===== config.mk =====
export PLATFORM = ihp-sg13g2
export DESIGN_NAME = mcpu_pc_sequencer
export DESIGN_NICKNAME = d
export VERILOG_FILES = /design/src/rtl/mcpu_pkg.sv /design/src/rtl/mcpu_pc_sequencer.sv
export SDC_FILE = /design/constraint.sdc
export NUM_CORES = 1
export LEC_CHECK = 0
export CORE_UTILIZATION = 60
export CTS_CLUSTER_SIZE = 7
export DETAILED_ROUTE_END_ITERATION = 7
export DONT_BUFFER_PORTS = 1
export PLACE_DENSITY = 0.77
export SLEW_MARGIN = 20
export SYNTH_ARGS = -nofsm -noshare
export SYNTH_HDL_FRONTEND = slang
export SYNTH_SLANG_ARGS = --single-unit

===== constraint.sdc =====
create_clock -name clk -period 2.79 [get_ports clk]
set_input_delay 0.1395 -clock clk [delete_from_list [all_inputs] [get_ports clk]]
set_output_delay 0.1395 -clock clk [all_outputs]
set_load 0.005 [all_outputs]

===== src/rtl/mcpu_pkg.sv =====
// mcpu_pkg: shared state, op-class and PC-source encodings for the multicycle CPU
package mcpu_pkg;
  typedef enum logic [2:0] {
    S_FETCH  = 3'd0,
    S_DECODE = 3'd1,
    S_EXEC   = 3'd2,
    S_MEM    = 3'd3,
    S_WB     = 3'd4,
    S_HALT   = 3'd5
  } state_t;
  localparam logic [2:0] OP_ALU_R = 3'd0;
  localparam logic [2:0] OP_ALU_I = 3'd1;
  localparam logic [2:0] OP_LOAD  = 3'd2;
  localparam logic [2:0] OP_STORE = 3'd3;
  localparam logic [2:0] OP_BEQ   = 3'd4;
  localparam logic [2:0] OP_JUMP  = 3'd5;
  localparam logic [2:0] OP_JAL   = 3'd6;
  localparam logic [2:0] OP_SYS   = 3'd7;
  localparam logic [1:0] PCSRC_SEQ = 2'd0;
  localparam logic [1:0] PCSRC_BR  = 2'd1;
  localparam logic [1:0] PCSRC_JMP = 2'd2;
  localparam logic [1:0] PCSRC_REG = 2'd3;
endpackage


===== src/rtl/mcpu_pc_sequencer.sv =====
// mcpu_pc_sequencer: multicycle control FSM driving PC load, memory handshakes and retire count
module mcpu_pc_sequencer
  import mcpu_pkg::*;
#(
  parameter int CNT_W = 32
) (
  input  logic             clk,
  input  logic             rst_n,
  input  logic [2:0]       op_class,
  input  logic             op_sub,
  input  logic             zero,
  input  logic             imem_ready,
  input  logic             dmem_ready,
  input  logic             hold,
  output logic             pc_enable,
  output logic [1:0]       pc_src,
  output logic             ir_write,
  output logic             imem_req,
  output logic             dmem_req,
  output logic             dmem_we,
  output logic             reg_write,
  output logic             halted,
  output logic [2:0]       state,
  output logic [CNT_W-1:0] retired
);
  state_t     cur, nxt;
  logic       retire, pe, irw, ireq, dreq, dwe, rw, hlt;
  logic [1:0] src;
  // next state and raw strobes; hold then freezes progress and masks the load strobes
  always_comb begin
    nxt = cur;
    retire = 1'b0;
    pe = 1'b0;
    src = PCSRC_SEQ;
    irw = 1'b0;
    ireq = 1'b0;
    dreq = 1'b0;
    dwe = 1'b0;
    rw = 1'b0;
    hlt = 1'b0;
    case (cur)
      S_FETCH: begin
        ireq = 1'b1;
        if (imem_ready) begin
          irw = 1'b1;
          pe = 1'b1;
          nxt = S_DECODE;
        end
      end
      S_DECODE: nxt = S_EXEC;
      S_EXEC: begin
        case (op_class)
          OP_ALU_R, OP_ALU_I: nxt = S_WB;
          OP_LOAD, OP_STORE:  nxt = S_MEM;
          OP_BEQ: begin
            pe = zero;
            src = PCSRC_BR;
            nxt = S_FETCH;
            retire = 1'b1;
          end
          OP_JUMP, OP_JAL: begin
            pe = 1'b1;
            src = PCSRC_JMP;
            rw = (op_class == OP_JAL);
            nxt = S_FETCH;
            retire = 1'b1;
          end
          default: begin
            pe = op_sub;
            src = PCSRC_REG;
            nxt = op_sub ? S_FETCH : S_HALT;
            retire = 1'b1;
          end
        endcase
      end
      S_MEM: begin
        dreq = 1'b1;
        dwe = (op_class == OP_STORE);
        if (dmem_ready) begin
          nxt = dwe ? S_FETCH : S_WB;
          retire = dwe;
        end
      end
      S_WB: begin
        rw = 1'b1;
        nxt = S_FETCH;
        retire = 1'b1;
      end
      S_HALT: hlt = 1'b1;
      default: nxt = S_FETCH;
    endcase
    if (hold && cur <= S_WB) begin
      nxt = cur;
      retire = 1'b0;
      pe = 1'b0;
      irw = 1'b0;
      rw = 1'b0;
    end
  end
  assign pc_enable = rst_n & pe;
  assign pc_src    = (rst_n & pe) ? src : PCSRC_SEQ;
  assign ir_write  = rst_n & irw;
  assign imem_req  = rst_n & ireq;
  assign dmem_req  = rst_n & dreq;
  assign dmem_we   = rst_n & dwe;
  assign reg_write = rst_n & rw;
  assign halted    = rst_n & hlt;
  assign state     = rst_n ? cur : 3'd0;
  // state register and free-running retired-instruction counter
  always_ff @(posedge clk) begin
    if (!rst_n) begin
      cur <= S_FETCH;
      retired <= '0;
    end else begin
      cur <= nxt;
      if (retire) retired <= retired + CNT_W'(1);
    end
  end
endmodule


===== ihp-sg13g2_excerpts/config.mk =====
# Some lines of ihp-sg13g2/config.mk
# A value set with ?= is a default, which the design's own settings replace.
export DONT_USE_CELLS += \
sg13g2_lgcp_1 \
sg13g2_sighold \
sg13g2_slgcp_1 \
sg13g2_dfrbp_2
export CORE_MARGIN ?= 17.5
export PLACE_DENSITY ?= 0.65
export MIN_ROUTING_LAYER    ?= Metal2
export MAX_ROUTING_LAYER    ?= Metal5

===== ihp-sg13g2_excerpts/tech.lef =====
# Some lines of ihp-sg13g2/lef/sg13g2_tech.lef
LAYER Metal2
  TYPE ROUTING ;
  DIRECTION VERTICAL ;
  PITCH 0.48 ;
  WIDTH 0.20 ;
END Metal2
LAYER Metal3
  TYPE ROUTING ;
  DIRECTION HORIZONTAL ;
  PITCH 0.42 ;
  WIDTH 0.20 ;
END Metal3
LAYER Metal4
  TYPE ROUTING ;
  DIRECTION VERTICAL ;
  PITCH 0.48 ;
  WIDTH 0.20 ;
END Metal4
LAYER Metal5
  TYPE ROUTING ;
  DIRECTION HORIZONTAL ;
  PITCH 0.42 ;
  WIDTH 0.20 ;
END Metal5
# Some lines of ihp-sg13g2/lef/sg13g2_stdcell.lef
SITE CoreSite
  CLASS CORE ;
  SIZE 0.48 BY 3.78 ;
END CoreSite

===== ihp-sg13g2_excerpts/setRC.tcl =====
# Some lines of ihp-sg13g2/setRC.tcl
# kohm/um and pF/um, for estimates until the routed wires are extracted.
set_layer_rc -layer Metal2 -resistance 2.53519E-03 -capacitance 1.69121E-04
set_layer_rc -layer Metal3 -resistance 1.54329E-03 -capacitance 1.82832E-04
set_layer_rc -layer Metal4 -resistance 6.31424E-04 -capacitance 1.66454E-04
set_layer_rc -layer Metal5 -resistance 6.84051E-04 -capacitance 8.57431E-05
set_wire_rc -signal -resistance 2.07259E-03 -capacitance 1.73072E-04
set_wire_rc -clock -resistance 2.48603E-03 -capacitance 1.44812E-04

===== ihp-sg13g2_excerpts/cells.lib =====
/* An excerpt, not the whole library; the values are those that the flow read. It holds, for a
   selection of cell families, the type with the most instances after synthesis of the first run. It
   also covers part of the worst setup path after synthesis of the first run. Some of that path's
   arcs have their delay table, in full. Everything else is left out. */
/* ihp-sg13g2/lib/sg13g2_stdcell_typ_1p20V_25C.lib */
library (sg13g2_stdcell_typ_1p20V_25C) {
  delay_model : table_lookup;
  capacitive_load_unit (1,pf);
  leakage_power_unit : "1pW";
  time_unit : "1ns";
  voltage_unit : "1V";
  nom_temperature : 25;
  nom_voltage : 1.2;
  operating_conditions (sg13g2_stdcell_typ_1p20V_25C) {
    process : 1;
    temperature : 25;
    voltage : 1.2;
  }
  lu_table_template (TIMING_DELAY_7x7ds1) {
    variable_1 : input_net_transition;
    variable_2 : total_output_net_capacitance;
  }
  cell (sg13g2_a21oi_1) {
    area : 9.072;
    cell_leakage_power : 114.477;
    pin (Y) {
      direction : "output";
      function : "!((A1*A2)+B1)";
    }
    pin (A1) {
      direction : "input";
      capacitance : 0.00301392;
    }
    pin (A2) {
      direction : "input";
      capacitance : 0.00304949;
    }
    pin (B1) {
      direction : "input";
      capacitance : 0.00287829;
    }
  }
  cell (sg13g2_buf_8) {
    area : 23.5872;
    pin (X) {
      direction : "output";
      function : "A";
      timing () {
        related_pin : "A";
        timing_sense : positive_unate;
        timing_type : combinational;
        cell_rise (TIMING_DELAY_7x7ds1) {
          index_1 ("0.0186, 0.0966, 0.174, 0.3294, 0.6408, 1.263, 2.5074");
          index_2 ("0.001, 0.1872, 0.312, 0.5184, 0.864, 1.44, 2.4");
          values ( \
            "0.0558704, 0.128711, 0.172578, 0.244419, 0.365035, 0.565099, 0.898737", \
            "0.0936785, 0.167695, 0.211413, 0.283443, 0.403843, 0.604508, 0.938082", \
            "0.118276, 0.194256, 0.23788, 0.309986, 0.430223, 0.630608, 0.964049", \
            "0.153844, 0.234287, 0.277558, 0.348997, 0.468887, 0.668695, 1.00243", \
            "0.202884, 0.292883, 0.335451, 0.406911, 0.526009, 0.725633, 1.05896", \
            "0.269509, 0.377137, 0.419155, 0.489546, 0.608051, 0.806617, 1.13888", \
            "0.359444, 0.487487, 0.536873, 0.606497, 0.725066, 0.923544, 1.25452" \
          );
        }
      }
    }
    pin (A) {
      direction : "input";
      capacitance : 0.00856578;
    }
  }
  cell (sg13g2_dfrbpq_1) {
    area : 48.9888;
    cell_leakage_power : 510.516;
    pin (Q) {
      direction : "output";
      function : "IQ";
    }
    pin (CLK) {
      direction : "input";
      capacitance : 0.00276968;
    }
    pin (D) {
      direction : "input";
      capacitance : 0.00141962;
    }
    pin (RESET_B) {
      direction : "input";
      capacitance : 0.00508666;
    }
    ff (IQ,IQN) {
      clear : "RESET_B'";
      clocked_on : "CLK";
      next_state : "D";
    }
  }
  cell (sg13g2_inv_1) {
    area : 5.4432;
    cell_leakage_power : 63.0032;
    pin (Y) {
      direction : "output";
      function : "!(A)";
    }
    pin (A) {
      direction : "input";
      capacitance : 0.00286745;
    }
  }
  cell (sg13g2_nand3_1) {
    area : 9.072;
    pin (Y) {
      direction : "output";
      function : "!(A*B*C)";
      timing () {
        related_pin : "A";
        timing_sense : negative_unate;
        timing_type : combinational;
        cell_fall (TIMING_DELAY_7x7ds1) {
          index_1 ("0.0186, 0.0966, 0.174, 0.3294, 0.6408, 1.263, 2.5074");
          index_2 ("0.001, 0.0234, 0.039, 0.0648, 0.108, 0.18, 0.3");
          values ( \
            "0.0439296, 0.180243, 0.273306, 0.426913, 0.684112, 1.11264, 1.82685", \
            "0.0694206, 0.217081, 0.310674, 0.464647, 0.722055, 1.15111, 1.86538", \
            "0.0856332, 0.252329, 0.347774, 0.502035, 0.759518, 1.18809, 1.90242", \
            "0.108146, 0.311207, 0.416124, 0.575859, 0.834069, 1.2623, 1.97746", \
            "0.140848, 0.401689, 0.527262, 0.708536, 0.98259, 1.41476, 2.12781", \
            "0.187646, 0.531913, 0.692326, 0.915855, 1.23504, 1.70455, 2.43509", \
            "0.254861, 0.712685, 0.926169, 1.21319, 1.61689, 2.17871, 2.99382" \
          );
        }
      }
    }
    pin (A) {
      direction : "input";
      capacitance : 0.00287977;
    }
    pin (B) {
      direction : "input";
      capacitance : 0.00300949;
    }
    pin (C) {
      direction : "input";
      capacitance : 0.00297917;
    }
  }
  cell (sg13g2_nor2_1) {
    area : 7.2576;
    cell_leakage_power : 82.9235;
    pin (Y) {
      direction : "output";
      function : "!(A+B)";
    }
    pin (A) {
      direction : "input";
      capacitance : 0.00304068;
    }
    pin (B) {
      direction : "input";
      capacitance : 0.00291906;
    }
  }
  cell (sg13g2_or4_1) {
    area : 14.5152;
    pin (X) {
      direction : "output";
      function : "(A+B+C+D)";
      timing () {
        related_pin : "B";
        timing_sense : positive_unate;
        timing_type : combinational;
        cell_fall (TIMING_DELAY_7x7ds1) {
          index_1 ("0.0186, 0.0966, 0.174, 0.3294, 0.6408, 1.263, 2.5074");
          index_2 ("0.001, 0.0234, 0.039, 0.0648, 0.108, 0.18, 0.3");
          values ( \
            "0.181325, 0.268258, 0.309495, 0.371542, 0.469797, 0.630878, 0.897487", \
            "0.207851, 0.294941, 0.336359, 0.39829, 0.496781, 0.65741, 0.924235", \
            "0.227657, 0.315357, 0.35701, 0.419156, 0.517663, 0.678368, 0.945088", \
            "0.258387, 0.349032, 0.391333, 0.45422, 0.553224, 0.714335, 0.981001", \
            "0.302247, 0.398725, 0.442148, 0.507058, 0.606433, 0.768389, 1.03559", \
            "0.357029, 0.466293, 0.512459, 0.57855, 0.680087, 0.842298, 1.10993", \
            "0.432133, 0.563084, 0.615348, 0.686853, 0.790873, 0.955316, 1.22272" \
          );
        }
      }
    }
    pin (A) {
      direction : "input";
      capacitance : 0.00258785;
    }
    pin (B) {
      direction : "input";
      capacitance : 0.00249715;
    }
    pin (C) {
      direction : "input";
      capacitance : 0.00246439;
    }
    pin (D) {
      direction : "input";
      capacitance : 0.00238229;
    }
  }
}

Word-level counts from Yosys, hierarchy flattened
Cells that the tools add are included.

operators by class
  add/subtract/negate cells = 1
  multipliers = 0
  divide/modulo/power cells = 0
  order comparisons = 1
  eq/ne operators = 13
  shift operators = 0
  muxes and demuxes = 27
  bitwise logic cells = 9
  reductions and logical operators = 9

operators with widths
  operator                 number
  $add A32 B1 Y32 const B  1
  $eq A3 B3 Y1 const B     5
  $mux W3                  5
  $pmux W3 S5              1
  $mux W1                  13
  $eq A3 B2 Y1 const B     4
  $pmux W3 S3              1
  $and A1 B1 Y1            7
  $eq A3 B1 Y1 const B     2
  $logic_not A3 Y1         2
  $pmux W1 S3              2
  $pmux W2 S3              1
  $reduce_or A2 Y1         3
  $mux W2                  2
  $ne A2 B2 Y1 const B     2
  $pmux W1 S2              2
  $reduce_and A4 Y1        1
  $reduce_or A4 Y1         1
  $le A3 B3 Y1 const B     1
  $reduce_or A3 Y1         1
  $not A1 Y1               2
  $logic_and A1 B1 Y1      1

word-level totals
  bits in registers = 35
  bits in latches = 0
  RAM bits = 0
  bits in read-only memories = 0
  input port bits = 10
  output and inout port bits = 44
  word-level logic and storage cells = 62
  memories kept = 0

Depth between registers and ports, before layout
Gate-level depths: netlist of the first run.

  depth in word-level cells = 7
  gate-level depth with buffers = 7
  depth with buffers taken out = 5

Worst setup path before layout of the first run
No wires, ideal clock.

  kind = reg-to-reg
  start = register cur[2]
  end = register retired[23]
  library setup time = 0.118 ns
  arrival = 1.137 ns
  data required time = 2.672 ns
  path slack = 1.535 ns
  cell stages (with the launch flop) = 8
  path buffers = 2
  clock period less this slack = 1.255 ns
  cell sequence = dfrbpq_1 > nand2b_2 > or4_1 > a221oi_1 > buf_2 > buf_8 > nand3_1 > mux2_1

between the ends
  longest elaborated chain between the ends = 3
  elaborated cells on any way between the ends = 7
  classes of those cells = order compare (1); eq/ne (3); mux (2); reduce/logical (1)

RTL lines
  what                                                       RTL line                                          text
  start: declaration                                         mcpu_pc_sequencer.sv:26                           state_t cur, nxt;
  start signal: assignment                                   mcpu_pc_sequencer.sv:115                          cur <= nxt;
  $le A3 B3 Y1, or another cell as far along                 mcpu_pc_sequencer.sv:92                           if (hold && cur <= S_WB) begin
  $logic_and A1 B1 Y1 / $pmux W1 S3 (equally long branches)  mcpu_pc_sequencer.sv:92, mcpu_pc_sequencer.sv:41
  $mux W1 (*)                                                mcpu_pc_sequencer.sv:92
  end signal: assignment                                     mcpu_pc_sequencer.sv:116                          if (retire) retired <= retired + CNT_W'(1);
  end: declaration                                           mcpu_pc_sequencer.sv:24                           output logic [CNT_W-1:0] retired

Mark *: on every way between the ends. The rest lies on a longest branch, timed or not.
A chain may end at the register's enable or synchronous reset.

Final worst setup path of the first run
  start = register cur[2]
  end = register retired[8]

Same word-level chain as after synthesis.

The excerpt's cells in the synthesized netlist of the first run
cells by type
  library cell      number  area of all instances (µm²)
  dfrbpq_1          35      1,714.6
  a21oi_1           29      263.1
  inv_1             26      141.5
  nor2_1            25      181.4
  nand3_1           24      217.7
  or4_1             2       29.0
  buf_8             1       23.6
  other types (23)  132     1,400.6
  total             274     3,971.6

Slew, load and delay along the worst setup path after synthesis of the first run
No wires, ideal clock.

launch
  kind = reg-to-reg
  clock arrival at the launching flip-flop = 0.0000 ns

arc by arc
  library cell  arc       transitions   input slew (ns)  fanout  output load (pF)  cell delay (ns)  arrival at the output (ns)
  dfrbpq_1      CLK to Q  rise to fall  0.0000           9       0.0241            0.2016           0.2016
  nand2b_2      A_N to Y  fall to fall  0.0807           6       0.0177            0.1526           0.3543
  or4_1         B to X    fall to fall  0.0711           1       0.0030            0.2068           0.5611
  a221oi_1      B2 to Y   fall to rise  0.0421           1       0.0027            0.1309           0.6920
  buf_2         A to X    rise to rise  0.1041           7       0.0260            0.1348           0.8268
  buf_8         A to X    rise to rise  0.0658           10      0.0279            0.0893           0.9162
  nand3_1       A to Y    rise to fall  0.0294           1       0.0050            0.0721           0.9883
  mux2_1        S to X    fall to rise  0.0939           1       0.0014            0.1490           1.1372

end of the path
  arrival = 1.1372 ns
  data required time = 2.6723 ns
  path slack = 1.5350 ns

==> impl_metrics.ini, run 1 <==
[cells_and_area]
drive_gt1_share_pct = 3.38
insertedDiodeCount = 0
nFillCells = 344
syn_to_final_growth_pct = 10.3
fin_util_pct = 68.5
multiInputGateArea_mm2 = 0.00198
nNetsFinal = 332
layout_common_cells = dfrbpq_1, tiehi, inv_1
regArea_mm2 = 0.00171

[logic_synthesis]
ys_warn_count = 1
ys_ff_latch = 35
ys_types = 30
postSynthCellCount = 274
syn_avg_cell_area_um2 = 14.5
syn-cell-area_mm2 = 0.00397
synthFlopType = dfrbpq_1
seq_area_frac_synth_pct = 43.2

[critical_path]
worstPathRequired_ns = 2.89
path_class = reg -> reg
reg2reg_from = cur[2]
ff2ff_path_depth = 8
cp-end-kind = flip-flop
cp.arrival_ns = 1.98
worst-path-max-fanout = 8
start_kind = flip-flop
r2r-end = retired[8]
reg2reg_setup_slack_ns = 0.91

[floorplan]
die_y_um = 116
die_area_mm2 = 0.0135
tapCellCount = 0
rows = 21
die_x_um = 116
initial_utilization_pct = 62.0
core-area_mm2 = 0.00640
io_pins = 54

[detailed_routing]
wl_metal2_um = 3700
routed.top_layer = Metal4
num_vias = 1948
drt-initial-drc-count = 144
wl_per_cell_um = 22.0
routed_wl_um = 7140
dr_wl_metal3_um = 3230
post_drt_via_cell_ratio = 5.99
firstDrtPassIters = 4
ant_nets = 0
dr_wl_metal4_um = 212
drc = 0

[timing]
slew_headroom_pct = 82.0
min_period_ns = 1.88
drv_fanout = 0
fmax_ghz = 0.531
setup_viol = 0
rsz0062_at_grt = false
finClkSkew_ns = 0.00271
hold_viol_final = 0
layout_setup_ws_ns = 0.905
setup_tns_ns = 0
whs_ns = 0.0154
drv_slew = 0
timing.final.crit_share_pct = 67.5
tightest_slew_ns = 0.453

[placement]
hpwl_um = 5570
gp_congestion = 0.582
pre_cts_ws_ns = 0.947
io_buffers = 0

[clock_network]
clock_sinks = 35
cts_tree = built
clockBufferDepth = 2
clock_latency_ns = 0.22
htree_levels = 3
numCtsBuffers = 9
cts_setup_buffers = 0
root_buffer = buf_4
clk_pin_slew_ns = 0.04

[grt]
grt-ovfl-total = 0
grt_max_degree = 14
antenna_found_initial = 0
grt_pass1_vias = 1868
grt_first_pass_wirelength_um = 11500
grt_usage_pct = 7.61

[power]
cellPowerDensity_mw_per_mm2 = 218
p_leak_nw = 136
ir_drop_mv = 1.77
power_w = 0.000956

[hold_path]
hold_path_depth = 2
hold_path.startpoint = rst_n
whs_endpoint = retired[20]
hold_class = in -> reg

[run_status]
run_status = finished clean

[job]
drv_cap = 0
[synthesized netlist by cell type (3+ instances only)]
cell type	n	area [um2]
buf_1	8	58.1
a21oi_1	29	263
nor2_1	25	181
xnor2_1	3	43.5
mux2_1	7	127
or2_1	4	36.3
nor4_1	5	54.4
nand2_1	14	102
nand3_1	24	218
o21ai_1	13	118
and2_1	13	118
dfrbpq_1	35	1710
inv_1	26	142
nor3_1	8	72.6
nand4_1	10	109
or3_1	5	63.5
nand2b_1	5	45.4
buf_2	5	45.4
a21o_1	19	241
[per-layer routing]
layer / global-route usage (%) / up-vias
Metal1: - / 1046
Metal3: 11.8 / 43
Metal4: 0 / 0
Metal5: 0 / -
Metal2: 19.7 / 859
[flip-flops by register name, indices dropped and copies added (netlist names)]
name     count
cur          3
retired     32
[how the worst max path moves through the flow]
stage | start | slack, ns | end
after global routing | cur[2] | 0.74 | retired[8]
final | cur[2] | 0.91 | retired[8]
after floorplan | cur[2] | 1.54 | retired[23]
after detailed placement | cur[2] | 0.95 | retired[8]
after global placement | cur[2] | 1.04 | retired[12]
after CTS | cur[2] | 0.94 | retired[8]
[power breakdown]
group	total, W	internal, W	switching, W
registers	0.000681	0.000680	0.00000165
clock network	0.000241	0.000123	0.000118
logic	0.0000335	0.0000107	0.0000227
total	0.000956	0.000814	0.000142
[layout make-up]
type / instances / area share (%)
Multi-Input combinational cell: 198 / 45.2
Clock buffer: 9 / 2.98
Tie cell: 35 / 5.80
Clock inverter: 5 / 0.621
Timing Repair Buffer: 17 / 3.02
Inverter: 26 / 3.23
Sequential cell: 35 / 39.1
[critical path, cell delays in order (launching register included)]
cell and delay, ns:
dfrbpq_1 0.18, buf_1 0.12, nand2b_2 0.18, or4_1 0.22, a221oi_1 0.39, buf_1 0.25, buf_1 0.19, nand3_1 0.12
a21oi_1 0.09
[per-stage QoR]
step                      instance area (um2)  cells
after floorplan                          4220    308
after global placement                   4210    310
after detailed placement                 4210    310
after CTS                                4380    325
after global routing                     4380    325
final                                    4380    325
[cells by family (layout without fill, tap and decap cells)]
kind of cell | Yosys count | in the layout | synth area share [%]
AOI/OAI and AO/OA | 65 | 65 | 16.9
xor gates and xnor gates | 3 | 3 | 1.10
buffers and inverters | 40 | 57 | 6.76
DFF | 35 | 35 | 43.2
muxes | 7 | 7 | 3.20
other | 1 | 35 | 0.183
and+or+nand+nor | 123 | 123 | 28.6
[repair_timing]
| item | CTS | global route |
|---|---|---|
| endpoints found under the hold margin | 1 | 0 |
| setup endpoints to repair | 0 | 0 |
| gates resized for setup | 0 | 0 |
| hold buffers | 1 | 0 |
(Power assumes the default switching activity.)
==> run 2, diff against run 1 <==
==> constraint.sdc (replaced) <==
create_clock -name clk -period 1.95 [get_ports clk]
set_input_delay 0.0975 -clock clk [delete_from_list [all_inputs] [get_ports clk]]
set_output_delay 0.0975 -clock clk [all_outputs]
set_load 0.005 [all_outputs]
==> run 2 against run 1 <==
  * Sequential share of layout area fell by 0.23 points
  * Utilization rose by 0.40 points
  * Flip-flop and latch count did not move
  * Hold slack improved by 0.055 ns
  * Total power rose by 43%
  * Global-route usage fell by 0.097 points
  * Clock skew rose by 0.0021 ns
  * Register-to-register slack got worse by 0.56 ns
  * Count of clock-buffer cells in the layout did not move
  * Critical path depth rose by 1
  * Die area did not move
  * Design area rose by 0.58%
  * Critical endpoint is now retired[13]
  * Highest routed layer unchanged
==> impl_metrics.ini, run 2 (synthesized netlist as in run 1, its figures left out) <==
[timing]
drv_slew = 0
finClkSkew_ns = 0.00480
min_period_ns = 1.61
setup_viol = 0
drv_fanout = 0
timing.final.crit_share_pct = 82.5
fmax_ghz = 0.621
setup_tns_ns = 0
rsz0062_at_grt = false
hold_viol_final = 0
whs_ns = 0.0704
tightest_slew_ns = 0.333
slew_headroom_pct = 86.7

[job]
drv_cap = 0

[floorplan]
die_y_um = 116
core-area_mm2 = 0.00640
initial_utilization_pct = 62.0
die_x_um = 116
tapCellCount = 0
rows = 21
die_area_mm2 = 0.0135
io_pins = 54

[detailed_routing]
routed.top_layer = Metal4
dr_wl_metal3_um = 3150
num_vias = 1948
post_drt_via_cell_ratio = 5.96
wl_metal2_um = 3790
routed_wl_um = 7110
dr_wl_metal4_um = 177
wl_per_cell_um = 21.7
firstDrtPassIters = 4
drt-initial-drc-count = 128
ant_nets = 0
drc = 0

[cells_and_area]
reg_top3 = retired x32, cur x3
layout_common_cells = dfrbpq_1, tiehi, inv_1
regMostFlops = retired
largest_reg_flops = 32
nFillCells = 314
syn_to_final_growth_pct = 11.0
fin_util_pct = 68.8
nNetsFinal = 334
insertedDiodeCount = 0
drive_gt1_share_pct = 3.67

[grt]
grt_max_degree = 14
grt-ovfl-total = 0
grt_usage_pct = 7.52
grt_pass1_vias = 1880
antenna_found_initial = 0
grt_first_pass_wirelength_um = 11600

[critical_path]
reg2reg_from = cur[2]
worst-path-max-fanout = 8
crit_top_cell = buf_1
path_buf_inv = 4
path_class = reg -> reg
reg2reg_setup_slack_ns = 0.34
cp_cell_sequence = buf_1, nand2b_1, a21o_1, a221oi_1, buf_2, buf_1, buf_1, nand3_1, a21oi_1
cp-end-kind = flip-flop
cp_slowest_cell = dfrbpq_1
cp.arrival_ns = 1.71
start_kind = flip-flop
max_stage_delay_ns = 0.22
cp_top_family = buffers and inverters
worstPathRequired_ns = 2.05
r2r-end = retired[13]
ff2ff_path_depth = 9

[clock_network]
root_buffer = buf_4
cts_resized = 0
clock_sinks = 35
cts_tree = built
clk_pin_slew_ns = 0.04
clock_latency_ns = 0.22
htree_levels = 3
postCtsHoldBufs = 2
clockBufferDepth = 2
numCtsBuffers = 9
cts_setup_buffers = 0

[placement]
io_buffers = 0
gp_congestion = 0.600
hpwl_um = 5600

[power]
ir_drop_mv = 2.20
cellPowerDensity_mw_per_mm2 = 310
p_leak_nw = 141

[hold_path]
whs_endpoint = retired[16]
hold_class = in -> reg
hold_path.startpoint = rst_n
hold_path_depth = 2

[run_status]
run_status = finished clean
[run 2: cell types whose count changed in the layout (fill, tap and decap cells not counted)]
cell           before  now
dlygate4sd3_1       1    2
buf_2               0    1
[run 2: cell type report]
type | count | area [um2] | area share, %
tie cells | 35 | 254 | 5.76
clock buffers | 9 | 131 | 2.96
multi-input cells | 198 | 1980 | 45.0
clock inverters | 5 | 27.2 | 0.618
flip-flops and latches | 35 | 1710 | 38.9
inverters | 26 | 142 | 3.21
repair buffers | 19 | 158 | 3.58
[run 2: how the worst max path moves through the flow]
stage / start / endpoint / slack (ns) / cells past startpoint
global placement: cur[2] / retired[13] / 0.48 / 8
finish: cur[2] / retired[13] / 0.34 / 9
global route: cur[2] / retired[13] / 0.16 / 9
detailed placement: cur[2] / retired[13] / 0.36 / 9
CTS: cur[2] / retired[13] / 0.34 / 9
floorplan: cur[2] / retired[23] / 0.70 / 7
[run 2: report_power, final]
part | internal [W] | total (W) | switching (W)
sequential | 0.000973 | 0.000975 | 0.00000268
combinational | 0.0000162 | 0.0000486 | 0.0000324
clock | 0.000176 | 0.000342 | 0.000165
[run 2: layer usage]
metal	vias to the layer above	GRT usage (%)
Metal1	1047	-
Metal2	852	19.7
Metal3	49	11.4
Metal4	0	0
Metal5	-	0
[run 2: through the flow]
| stage | instances | setup slack [ns] | cell area, um2 | power, W |
|---|---|---|---|---|
| 6_report | 327 | 0.340 | 4410 | 0.00137 |
| 5_1_grt | 327 | 0.159 | 4410 | 0.00141 |
| 4_1_cts | 327 | 0.340 | 4410 | 0.00138 |
| 3_5_place_dp | 311 | 0.360 | 4220 | 0.00103 |
| 3_3_place_gp | 311 | 0.480 | 4220 | 0.00103 |
| 2_1_floorplan | 308 | 0.695 | 4220 | 0.00102 |
